**src/rtl/io_pattern_sequencer_pkg.sv**
```systemverilog
// Shared types for the IO pattern sequencer.
//   state_e     : sequencer FSM state
//   DEF_*       : default geometry used by the sequencer, its interface and its table
package io_sequencer_pkg;

   localparam int unsigned DEF_WIDTH      = 1;
   localparam int unsigned DEF_DEPTH      = 16;
   localparam int unsigned DEF_HOLD_WIDTH = 16;

   typedef enum logic [1:0] {
      ST_IDLE = 2'd0,
      ST_PLAY = 2'd1,
      ST_DONE = 2'd2
   } state_e;

endpackage

```
**src/rtl/io_pattern_sequencer_if.sv**
```systemverilog
// Bundle of the sequencer's table-load port, playback controls, status and pattern output.
//   slave  : sequencer side (accepts entries and controls, drives status and io_out)
//   master : stimulus side
interface io_pattern_sequencer_if
   import io_sequencer_pkg::*;
#(
   parameter int unsigned WIDTH      = DEF_WIDTH,
   parameter int unsigned HOLD_WIDTH = DEF_HOLD_WIDTH,
   parameter int unsigned DEPTH      = DEF_DEPTH
);
   localparam int unsigned CW = $clog2(DEPTH) + 1;

   logic                  s_valid;
   logic                  s_ready;
   logic [WIDTH-1:0]      s_data;
   logic [HOLD_WIDTH-1:0] s_hold;
   logic                  clear;
   logic                  start;
   logic                  abort;
   logic                  loop_en;
   logic [CW-1:0]         count;
   logic                  busy;
   logic                  done;
   logic                  aborted;
   logic [WIDTH-1:0]      io_out;

   modport slave (
      input  s_valid, s_data, s_hold, clear, start, abort, loop_en,
      output s_ready, count, busy, done, aborted, io_out
   );

   modport master (
      output s_valid, s_data, s_hold, clear, start, abort, loop_en,
      input  s_ready, count, busy, done, aborted, io_out
   );
endinterface

```
**src/rtl/io_pattern_sequencer_mem.sv**
```systemverilog
// Pattern table: DEPTH entries of {value, hold}, one write port, one combinational read port.
//   clk                        : write clock
//   wr_en/wr_addr/wr_value/wr_hold : entry write
//   rd_addr/rd_value/rd_hold   : asynchronous entry read
// Contents are deliberately not reset; only the entry count in the sequencer qualifies them.
module io_pattern_mem #(
   parameter int unsigned WIDTH      = 1,
   parameter int unsigned HOLD_WIDTH = 16,
   parameter int unsigned DEPTH      = 16,
   localparam int unsigned AW        = $clog2(DEPTH)
) (
   input  logic                  clk,
   input  logic                  wr_en,
   input  logic [AW-1:0]         wr_addr,
   input  logic [WIDTH-1:0]      wr_value,
   input  logic [HOLD_WIDTH-1:0] wr_hold,
   input  logic [AW-1:0]         rd_addr,
   output logic [WIDTH-1:0]      rd_value,
   output logic [HOLD_WIDTH-1:0] rd_hold
);
   typedef struct packed {
      logic [WIDTH-1:0]      value;
      logic [HOLD_WIDTH-1:0] hold;
   } entry_t;

   entry_t mem_q [DEPTH];

   // Table write
   always_ff @(posedge clk) begin
      if (wr_en) begin
         mem_q[wr_addr].value <= wr_value;
         mem_q[wr_addr].hold  <= wr_hold;
      end
   end

   assign rd_value = mem_q[rd_addr].value;
   assign rd_hold  = mem_q[rd_addr].hold;
endmodule

```
**src/rtl/io_pattern_sequencer.sv**
```systemverilog
// Plays a loaded table of (value, hold) entries onto io_out, each value for hold+1 cycles,
// optionally looping over the table until loop_en is low at a pass end.
//   clk, resetn : clock, asynchronous active-low reset
//   bus         : table-load port, start/clear/abort/loop_en controls, count/busy/done/aborted
//                 status and io_out pattern output
// s_ready, done and aborted also depend on the current clear/abort inputs so that a
// clear blocks a same-cycle write and an abort suppresses done in the cycle it occurs.
module io_pattern_sequencer
   import io_sequencer_pkg::*;
#(
   parameter int unsigned     WIDTH      = DEF_WIDTH,
   parameter int unsigned     DEPTH      = DEF_DEPTH,
   parameter int unsigned     HOLD_WIDTH = DEF_HOLD_WIDTH,
   parameter logic [WIDTH-1:0] IDLE_VALUE = '0
) (
   input  logic                   clk,
   input  logic                   resetn,
   io_pattern_sequencer_if.slave  bus
);
   localparam int unsigned AW = $clog2(DEPTH);
   localparam int unsigned CW = AW + 1;

   state_e                state_q, state_d;
   logic [CW-1:0]         count_q, count_d;
   logic [AW-1:0]         idx_q, idx_d, rd_addr;
   logic [HOLD_WIDTH-1:0] hold_q, hold_d, rd_hold;
   logic [WIDTH-1:0]      io_q, io_d, rd_value;
   logic                  s_ready_c, wr_en, last_entry;

   assign s_ready_c  = (state_q == ST_IDLE) && (count_q < CW'(DEPTH)) && !bus.clear;
   assign wr_en      = bus.s_valid && s_ready_c;
   assign last_entry = ({1'b0, idx_q} == (count_q - CW'(1)));

   io_pattern_mem #(
      .WIDTH      (WIDTH),
      .HOLD_WIDTH (HOLD_WIDTH),
      .DEPTH      (DEPTH)
   ) u_mem (
      .clk      (clk),
      .wr_en    (wr_en),
      .wr_addr  (count_q[AW-1:0]),
      .wr_value (bus.s_data),
      .wr_hold  (bus.s_hold),
      .rd_addr  (rd_addr),
      .rd_value (rd_value),
      .rd_hold  (rd_hold)
   );

   // State, counters and output register
   always_ff @(posedge clk or negedge resetn) begin
      if (!resetn) begin
         state_q <= ST_IDLE;
         count_q <= '0;
         idx_q   <= '0;
         hold_q  <= '0;
         io_q    <= IDLE_VALUE;
      end else begin
         state_q <= state_d;
         count_q <= count_d;
         idx_q   <= idx_d;
         hold_q  <= hold_d;
         io_q    <= io_d;
      end
   end

   // Next state, table read address and next datapath values
   always_comb begin
      state_d = state_q;
      count_d = count_q;
      idx_d   = idx_q;
      hold_d  = hold_q;
      io_d    = io_q;
      rd_addr = '0;

      if (wr_en) begin
         count_d = count_q + CW'(1);
      end

      case (state_q)
         ST_IDLE: begin
            if (bus.clear) begin
               count_d = '0;
            end else if (bus.start && (count_q != '0)) begin
               state_d = ST_PLAY;
               idx_d   = '0;
               hold_d  = rd_hold;
               io_d    = rd_value;
            end
         end
         ST_PLAY: begin
            if (bus.abort) begin
               state_d = ST_IDLE;
               io_d    = IDLE_VALUE;
            end else if (hold_q != '0) begin
               hold_d = hold_q - HOLD_WIDTH'(1);
            end else if (!last_entry) begin
               // advance with no gap cycle
               rd_addr = idx_q + AW'(1);
               idx_d   = rd_addr;
               hold_d  = rd_hold;
               io_d    = rd_value;
            end else if (bus.loop_en) begin
               // seamless wrap to entry 0
               idx_d  = '0;
               hold_d = rd_hold;
               io_d   = rd_value;
            end else begin
               state_d = ST_DONE;
               io_d    = IDLE_VALUE;
            end
         end
         ST_DONE: begin
            state_d = ST_IDLE;
            io_d    = IDLE_VALUE;
         end
         default: begin
            state_d = ST_IDLE;
            io_d    = IDLE_VALUE;
         end
      endcase
   end

   assign bus.s_ready = s_ready_c;
   assign bus.count   = count_q;
   assign bus.busy    = (state_q != ST_IDLE);
   assign bus.done    = (state_q == ST_DONE) && !bus.abort;
   assign bus.aborted = (state_q != ST_IDLE) && bus.abort;
   assign bus.io_out  = io_q;
endmodule

```
**src/flat_wrapper.sv**
```systemverilog
// flat-port wrapper written by rule: the top's interface ports become plain ports
module io_pattern_sequencer_flat import io_sequencer_pkg::*;
#(
   parameter int unsigned     WIDTH      = DEF_WIDTH,
   parameter int unsigned     DEPTH      = DEF_DEPTH,
   parameter int unsigned     HOLD_WIDTH = DEF_HOLD_WIDTH,
   parameter logic [WIDTH-1:0] IDLE_VALUE = '0
)
  (clk, resetn, bus_s_valid, bus_s_data, bus_s_hold, bus_clear, bus_start, bus_abort, bus_loop_en, bus_s_ready, bus_count, bus_busy, bus_done, bus_aborted, bus_io_out);
  io_pattern_sequencer_if #(.WIDTH(WIDTH), .HOLD_WIDTH(HOLD_WIDTH), .DEPTH(DEPTH)) bus_i ();
  input  logic clk;
  input  logic resetn;
  input wire logic [$bits(bus_i.s_valid)-1:0] bus_s_valid;
  input wire logic [$bits(bus_i.s_data)-1:0] bus_s_data;
  input wire logic [$bits(bus_i.s_hold)-1:0] bus_s_hold;
  input wire logic [$bits(bus_i.clear)-1:0] bus_clear;
  input wire logic [$bits(bus_i.start)-1:0] bus_start;
  input wire logic [$bits(bus_i.abort)-1:0] bus_abort;
  input wire logic [$bits(bus_i.loop_en)-1:0] bus_loop_en;
  output wire logic [$bits(bus_i.s_ready)-1:0] bus_s_ready;
  output wire logic [$bits(bus_i.count)-1:0] bus_count;
  output wire logic [$bits(bus_i.busy)-1:0] bus_busy;
  output wire logic [$bits(bus_i.done)-1:0] bus_done;
  output wire logic [$bits(bus_i.aborted)-1:0] bus_aborted;
  output wire logic [$bits(bus_i.io_out)-1:0] bus_io_out;
  assign bus_i.s_valid = bus_s_valid;
  assign bus_i.s_data = bus_s_data;
  assign bus_i.s_hold = bus_s_hold;
  assign bus_i.clear = bus_clear;
  assign bus_i.start = bus_start;
  assign bus_i.abort = bus_abort;
  assign bus_i.loop_en = bus_loop_en;
  assign bus_s_ready = bus_i.s_ready;
  assign bus_count = bus_i.count;
  assign bus_busy = bus_i.busy;
  assign bus_done = bus_i.done;
  assign bus_aborted = bus_i.aborted;
  assign bus_io_out = bus_i.io_out;
  io_pattern_sequencer #(.WIDTH(WIDTH), .DEPTH(DEPTH), .HOLD_WIDTH(HOLD_WIDTH), .IDLE_VALUE(IDLE_VALUE)) u_core (.clk(clk), .resetn(resetn), .bus(bus_i));
endmodule
```
**config.mk**
```make
export PLATFORM = asap7
export DESIGN_NAME = io_pattern_sequencer_flat
export DESIGN_NICKNAME = d
export VERILOG_FILES = /design/src/rtl/io_pattern_sequencer_pkg.sv /design/src/rtl/io_pattern_sequencer_if.sv /design/src/rtl/io_pattern_sequencer_mem.sv /design/src/rtl/io_pattern_sequencer.sv /design/src/flat_wrapper.sv
export SDC_FILE = /design/constraint.sdc
export NUM_CORES = 1
export LEC_CHECK = 0
export ABC_AREA = 1
export BUFFER_PORTS_ARGS = -buffer_cell BUFx2_ASAP7_75t_R
export CAP_MARGIN = 20
export CORE_MARGIN = 1
export CORE_UTILIZATION = 63
export CORNER = BC
export DETAILED_ROUTE_END_ITERATION = 10
export PLACE_DENSITY = 0.82
export SLEW_MARGIN = 10
export SYNTH_ARGS = -nofsm -noshare
export SYNTH_HDL_FRONTEND = slang
export SYNTH_HIERARCHICAL = 1
export SYNTH_MINIMUM_KEEP_SIZE = 0
export SYNTH_SLANG_ARGS = --single-unit
```
**constraint.sdc**
```tcl
# times in ps, capacitances in fF
create_clock -name clk -period 385 [get_ports clk]
set_input_delay 57.75 -clock clk [delete_from_list [all_inputs] [get_ports clk]]
set_output_delay 57.75 -clock clk [all_outputs]
set_load 0.5 [all_outputs]
```
# --- After elaboration in Yosys (flattened, before gate mapping) ---
# Memories as Yosys holds them, arrays and structs flattened.
# Index checks and enable logic that the tools add are counted.
word_totals:
  ramBits: 272
  register_bits: 28
  elab_cells: 77
  mem_count: 1
  input_bits: 24
  out_inout_bits: 10
memory_table:
  columns: ["memory", "depth", "width", "read_ports", "rd_ports_with_merged_regs", "wr", "line", "text"]
  rows:
  - ["u_core.u_mem.mem_q", 16, 17, 1, 0, 1, "io_pattern_sequencer_mem.sv:26", "entry_t mem_q [DEPTH];"]
op_classes:
  n_eq_ne: 12
  n_mux: 37
  n_addsub: 4
  n_lt_le_gt_ge: 1
  n_reduce_logical: 17
op_table:
  columns: ["operator", "count"]
  rows:
  - ["$mux W16", 6]
  - ["$mux W4", 10]
  - ["$pmux W16 S2", 1]
  - ["$reduce_bool A16 Y1", 1]
  - ["$sub A16 B1 Y16 const B", 1]
  - ["$mux W5", 3]
  - ["$mux W2", 6]
  - ["$reduce_and A5 Y1", 2]
  - ["$ne A3 B3 Y1 const B", 3]
  - ["$mux W1", 8]
  - ["$ne A2 B2 Y1 const B", 4]
  - ["$pmux W4 S2", 1]
  - ["$logic_and A1 B1 Y1", 6]
  - ["$reduce_and A6 Y1", 1]
  - ["$add A5 B1 Y5 const B", 1]
  - ["$eq A4 B5 Y1", 1]
  - ["$lt A5 B5 Y1 const B", 1]
  - ["$reduce_bool A5 Y1", 1]
  - ["$sub A5 B1 Y5 const B", 1]
  - ["$add A4 B1 Y4 const B", 1]
  - ["$ne A4 B4 Y1 const B", 1]
  - ["$pmux W2 S2", 1]
  - ["$reduce_bool A2 Y1", 2]
  - ["$ne A3 B2 Y1 const B", 1]
  - ["other kinds (6)", 7]

# --- Longest topological paths before layout ---
# An unclocked memory read counts as a cell.
logic_depth:
  depth_word: 12
  depth_mapped: 23
  ltp_nobuf: 20

# --- Hierarchy ---
# The synthesis kept the hierarchy.
by_module_without_submodules:
  columns: ["mod", "n_inst", "cells_per_inst", "seq_area_each_um2", "area_each_um2"]
  rows:
  - ["io_pattern_mem", 1, 1514, 79.315, 198.084]
  - ["io_pattern_sequencer", 1, 323, 10.614, 42.501]

# --- Least setup slack after synthesis ---
# No wires, ideal clock.
synth_path:
  kind: "reg2reg"
  startpoint: "register u_core.hold_q[0]"
  endpoint: "register u_core.hold_q[13]"
  arrival_time_ps: 346.1
  required_ps: 370.1
  n_path_buf: 2
  stages_incl_launch_ff: 22
  path_slack_ps: 24.0
  setup_ps: 14.9
  synth_period_minus_slack_ps: 361.0
  cell_sequence: "DFFASRHQNx1 > NAND2x2 > NOR2x2 > NAND2x2 > NOR2x2 > NAND2x2 > NOR2x2 > NAND2x2 > NOR2x1 > NAND2x1 > INVx1 > BUFx6f > INVx2 > BUFx2 > AOI21x1 > AOI21x1 > NAND2x1 > NAND2x1 > OAI21x1 > OAI21x1 > NAND3x2 > NAND2x2"
synth_between:
  elab_chain_cells: 10
  elab_cells_between_ends: 15
  classes_between: "add/sub: 1; eq/ne: 1; mux: 10; reduce/logical: 2; memory: 1"
synth_lines:
  columns: ["item", "line", "text"]
  rows:
  - ["start: declaration", "io_pattern_sequencer.sv:26", "logic [HOLD_WIDTH-1:0] hold_q, hold_d, rd_hold;"]
  - ["start signal: assignment", "io_pattern_sequencer.sv:61", "hold_q <= hold_d;"]
  - ["$reduce_bool A16 Y1 (*)", "io_pattern_sequencer.sv:94", "end else if (hold_q != '0) begin"]
  - ["$mux W4 (*)", "io_pattern_sequencer.sv:94", null]
  - ["$mux W4 (*)", "io_pattern_sequencer.sv:91", "if (bus.abort) begin"]
  - ["$mux W4 (*)", "io_pattern_sequencer.sv:79", "case (state_q)"]
  - ["named net u_core.rd_addr[2]", "io_pattern_sequencer.sv:25", "logic [AW-1:0] idx_q, idx_d, rd_addr;"]
  - ["$mem_v2 Z16 W17 (*)", null, null]
  - ["named net u_core.rd_hold[13]", "io_pattern_sequencer.sv:26", null]
  - ["$mux W16", "io_pattern_sequencer.sv:102", "end else if (bus.loop_en) begin"]
  - ["$mux W16", "io_pattern_sequencer.sv:96", "end else if (!last_entry) begin"]
  - ["$mux W16", "io_pattern_sequencer.sv:94", null]
  - ["$mux W16", "io_pattern_sequencer.sv:91", null]
  - ["$pmux W16 S2 (*)", "io_pattern_sequencer.sv:79", null]
# The timed path passes the listed nets; every way through them passes the cells marked *. The select of a mux whose other input is x is not followed.
# A chain may end at the register's enable or synchronous reset.

# --- Final worst setup path ---
layout_path:
  startpoint: "register u_core.count_q[0], in the netlist u_core/bus.count[0]"
  endpoint: "register u_core.hold_q[3]"
layout_between:
  elab_chain_cells: 12
  elab_cells_between_ends: 19
  classes_between: "add/sub: 1; eq/ne: 3; mux: 11; reduce/logical: 3; memory: 1"
layout_lines:
  columns: ["item", "line", "text"]
  rows:
  - ["start: declaration", "io_pattern_sequencer.sv:24", "logic [CW-1:0] count_q, count_d;"]
  - ["start signal: assignment", "io_pattern_sequencer.sv:59", "count_q <= count_d;"]
  - ["$sub A5 B1 Y5 (*)", "io_pattern_sequencer.sv:32", "assign last_entry = ({1'b0, idx_q} == (count_q - CW'(1)));"]
  - ["$eq A4 B5 Y1 (*)", "io_pattern_sequencer.sv:32", null]
  - ["$mux W4 (*)", "io_pattern_sequencer.sv:96", null]
  - ["$mux W4 (*)", "io_pattern_sequencer.sv:94", null]
  - ["$mux W4 (*)", "io_pattern_sequencer.sv:91", null]
  - ["$mux W4 (*)", "io_pattern_sequencer.sv:79", null]
  - ["named net u_core.rd_addr[0]", "io_pattern_sequencer.sv:25", null]
  - ["$mem_v2 Z16 W17 (*)", null, null]
  - ["named net u_core.rd_hold[3]", "io_pattern_sequencer.sv:26", null]
  - ["$mux W16", "io_pattern_sequencer.sv:102", null]
  - ["$mux W16", "io_pattern_sequencer.sv:96", null]
  - ["$mux W16", "io_pattern_sequencer.sv:94", null]
  - ["$mux W16", "io_pattern_sequencer.sv:91", null]
  - ["$pmux W16 S2 (*)", "io_pattern_sequencer.sv:79", null]
# Marked as above.

==> flow_metrics.env <==
export IMPL_synth_seq_cells=300
export IMPL_max_slew_margin_rel_pct=40.3
export IMPL_overflow=0
export IMPL_drt_total_wl_um=5100
export IMPL_die_area_um2=464
export IMPL_synthMostInstantiatedCell="NAND2x1"
export IMPL_whs_ps=4.55
export IMPL_cp_max_fo=19
export IMPL_grt_max_degree=81
export IMPL_drt_iter0_markers=236
export IMPL_synth_comb_area_leader="compound AO/OA/AOI/OAI gates"
export IMPL_synth_simple_area_share_pct=25.8
export IMPL_hold_class="primary input to async pin"
export IMPL_final_util_pct=67.2
export IMPL_total_power_w=0.00366
export IMPL_clkPwrFrac_pct=26.1
export IMPL_drive_gt1_share_pct=26.8
export IMPL_viasPerCell=7.76
export IMPL_cts_max_level=2
export IMPL_nets=1907
export IMPL_cp_start_kind="flip-flop"
export IMPL_synth_largest_area_cell="DFFHQNx1"
export IMPL_p_per_area_nw_per_um2=14400
export IMPL_drc=0
export IMPL_num_rows=72
export IMPL_grt_pass1_wl_um=7570
export IMPL_syn_avg_cell_area_um2=0.131
export IMPL_min_period_ps=383
export IMPL_n_antenna_cell=0
export IMPL_synth_compound_area_share_pct=27.7
export IMPL_initial_core_util_pct=63.5
export IMPL_rsz0062_at_grt="yes"
export IMPL_intPower_w=0.00252
export IMPL_synth_ff_type="DFFHQNx1"
export IMPL_ys_seq_area_share_pct=37.4
export IMPL_die_height_um=21.5
export IMPL_synth_warning_count=34
export IMPL_syn_inst=1837
export IMPL_worst_ep_required_time_ps=442
export IMPL_p_leak_nw=175
export IMPL_dp_hpwl_um=3060
export IMPL_cp_arrival_ps=440
export IMPL_ant_nets=0
export IMPL_layout_area_overhead_vs_synth_pct=5.78
export IMPL_avgRoutedWirePerCell_um=2.49
export IMPL_yosysTopAreaCellShare_pct=33.0
export IMPL_worst_slew_pin_slew_ps=191
export IMPL_fin_crit_sh_pct=99.4
export IMPL_p_comb_share_pct=29.3
export IMPL_synthTopCellsByCount="NAND2x1 (396), DFFHQNx1 (272), OA21x2 (229), AOI21x1 (196), NOR2x1 (133)"
export IMPL_insertion_delay_ps=73
export IMPL_synth_fa_ha_area_share_pct=0
export IMPL_vias=15900
export IMPL_numCtsBuffers=35
export IMPL_async_flop_share_pct=9.33
export IMPL_clockRootBuffer="BUFx4"
export IMPL_cts_path_max_buffers=3
export IMPL_setup_viol=0
export IMPL_slew_viol_final=0
export IMPL_track_usage_pct=13.0
export IMPL_yosys_cell_types_count=38
export IMPL_n_fill_cell=1930
export IMPL_cts_sinks=300
export IMPL_tns_ps=0
export IMPL_globalplace_congestion=0.574
export IMPL_syn_cell_area_um2=241
export IMPL_p_sw_w=0.00115
export IMPL_dp_cells=1959
export IMPL_outcome="finished clean"
export IMPL_coreArea_um2=379
export IMPL_ioPinCount=34
export IMPL_synth_xor_area_share_pct=1.01
export IMPL_portBuffers=33
export IMPL_drv_cap=0
export IMPL_die_w_um=21.5
export IMPL_seq_power_share_pct=44.7
export IMPL_crit_path_end_kind="flip-flop"
export IMPL_p_sw_share_pct=31.3
export IMPL_grt_pass1_vias=14000
export IMPL_synth_area_leaders="DFFHQNx1 (33%), NAND2x1 (14%), OA21x2 (9.7%), AOI21x1 (9.5%), OAI21x1 (5.3%)"
export IMPL_finalHoldViolCount=0
export IMPL_crit_type="flip-flop to flip-flop"
export IMPL_dr_pass1_iters=4
export IMPL_final_cells=2051
export IMPL_vdd_drop_max_uv=4210
export IMPL_cts_tree="built"
export IMPL_skew_ps=5.80
export IMPL_cts_clk_slew_worst_paths_ps=13
export IMPL_fmax_mhz=2610
## flip-flops by register name, summed over array words and instances (netlist names)
| register | flops |
|---|---|
| u_core/state_q | 2 |
| u_core/bus.io_out | 1 |
| u_core/hold_q | 16 |
| u_core/bus.count | 5 |
| u_core/u_mem/mem_q | 272 |
| u_core/idx_q | 4 |
## path summary, 6_finish.rpt
path                                            from                   endpoint  slack (ps)  depth (start not counted)
max in group asynchronous                     resetn           u_core/hold_q[6]         355                          1
min reg2reg                u_core/u_mem/mem_q[12][6]  u_core/u_mem/mem_q[12][6]          45                          2
max reg2reg                      u_core/bus.count[0]           u_core/hold_q[3]           2                         21
max                              u_core/bus.count[0]           u_core/hold_q[3]           2                         21
min in group clk                           bus_clear        u_core/bus.count[0]          16                          3
min                                           resetn        u_core/bus.count[2]           5                          1
## worst max-delay path: stages, from the launching register on
cell         delay (ps)
DFFASRHQNx1          39
BUFx3                23
XNOR2x2              25
NOR2x1                9
AOI21x1              17
OAI21x1              20
NOR2x2               15
BUFx3                15
NOR2x1               10
NAND2x2              15
INVx3                 9
BUFx10               22
BUFx6f               24
NAND2x1              16
AOI21x1              10
AOI21x1              12
NAND2x1               8
NAND2x1              10
INVx1                 9
OAI21x1              12
NAND3x1              10
NAND2x1              12
## placed cells by master (no fill, tap or decap), types with 2 or more instances in the layout
master	synthesis	final
NAND2x1	396	392
DFFHQNx1	272	272
OA21x2	229	229
AOI21x1	196	196
NOR2x1	133	130
INVx1	128	126
OAI21x1	109	109
AO21x1	84	84
BUFx3	38	53
BUFx2	53	47
NAND2x2	34	38
BUFx8	1	32
DFFASRHQNx1	28	28
TIEHIx1	1	28
BUFx6f	24	13
INVx2	12	12
XOR2x2	12	12
NAND3x2	12	12
AND3x1	10	10
NAND3x1	10	10
AND2x2	9	9
BUFx4	3	8
BUFx4f	6	8
NOR2x2	5	8
NOR3x1	6	6
BUFx16f	0	4
AND3x4	4	4
BUFx12f	4	4
NOR3x2	3	3
OR2x2	3	3
BUFx12	0	2
XNOR2x2	2	2
INVx3	1	2
OR4x1	2	2
BUFx24	0	2
## metal layers
| metal | wire, um | GRT usage, % |
|---|---|---|
| M7 | 0 | 0 |
| M5 | 165 | 3.47 |
| M3 | 2490 | 26.1 |
| M4 | 561 | 2.25 |
| M2 | 1880 | 31.6 |
| M6 | 0 | 0 |
## power groups by stage
stage / clock, W / sequential, W / combinational, W
finish: 0.000954 / 0.00164 / 0.00107
floorplan: 0 / 0.00166 / 0.000940
detailed placement: 0 / 0.00167 / 0.00103
global route: 0.000993 / 0.00165 / 0.00111
global placement: 0 / 0.00167 / 0.00101
CTS: 0.000952 / 0.00164 / 0.00103
## area by class of cell
type                    instances  area (um2)  area share, %
multi-input cells            1264         131           51.7
flip-flops and latches        300        89.9           35.3
repair buffers                113        12.7           4.99
clock buffers                  61        8.49           3.33
inverters                     141        6.44           2.53
well taps                     144        4.20           1.65
tie cells                      28        1.22          0.481
## through the flow
| step | area (um2) | setup slack, ps |
|---|---|---|
| 3_3_place_gp | 241 | 11.6 |
| 4_1_cts | 250 | 1.56 |
| 5_1_grt | 254 | -5.63 |
| 3_5_place_dp | 241 | 2.97 |
| 2_1_floorplan | 242 | 24.0 |
| 6_report | 254 | 2.33 |
## timing repair
action	4_1_cts	5_1_grt
setup buffers	0	26
hold buffers	0	0
gates cloned	0	5
pin swaps	0	13
endpoints found under the setup margin	2	17
resized for setup	1	19
hold endpoints to repair	0	0
## cells by family (layout without fill, tap and decap cells)
group	after synthesis	count (layout)
AND/OR/NAND/NOR	629	629
AO/OA/AOI/OAI	620	620
buffers and inverters	272	315
other	1	28
flip-flops	300	300
XOR/XNOR	15	15
Note: power is estimated with default switching activity, not from simulation.
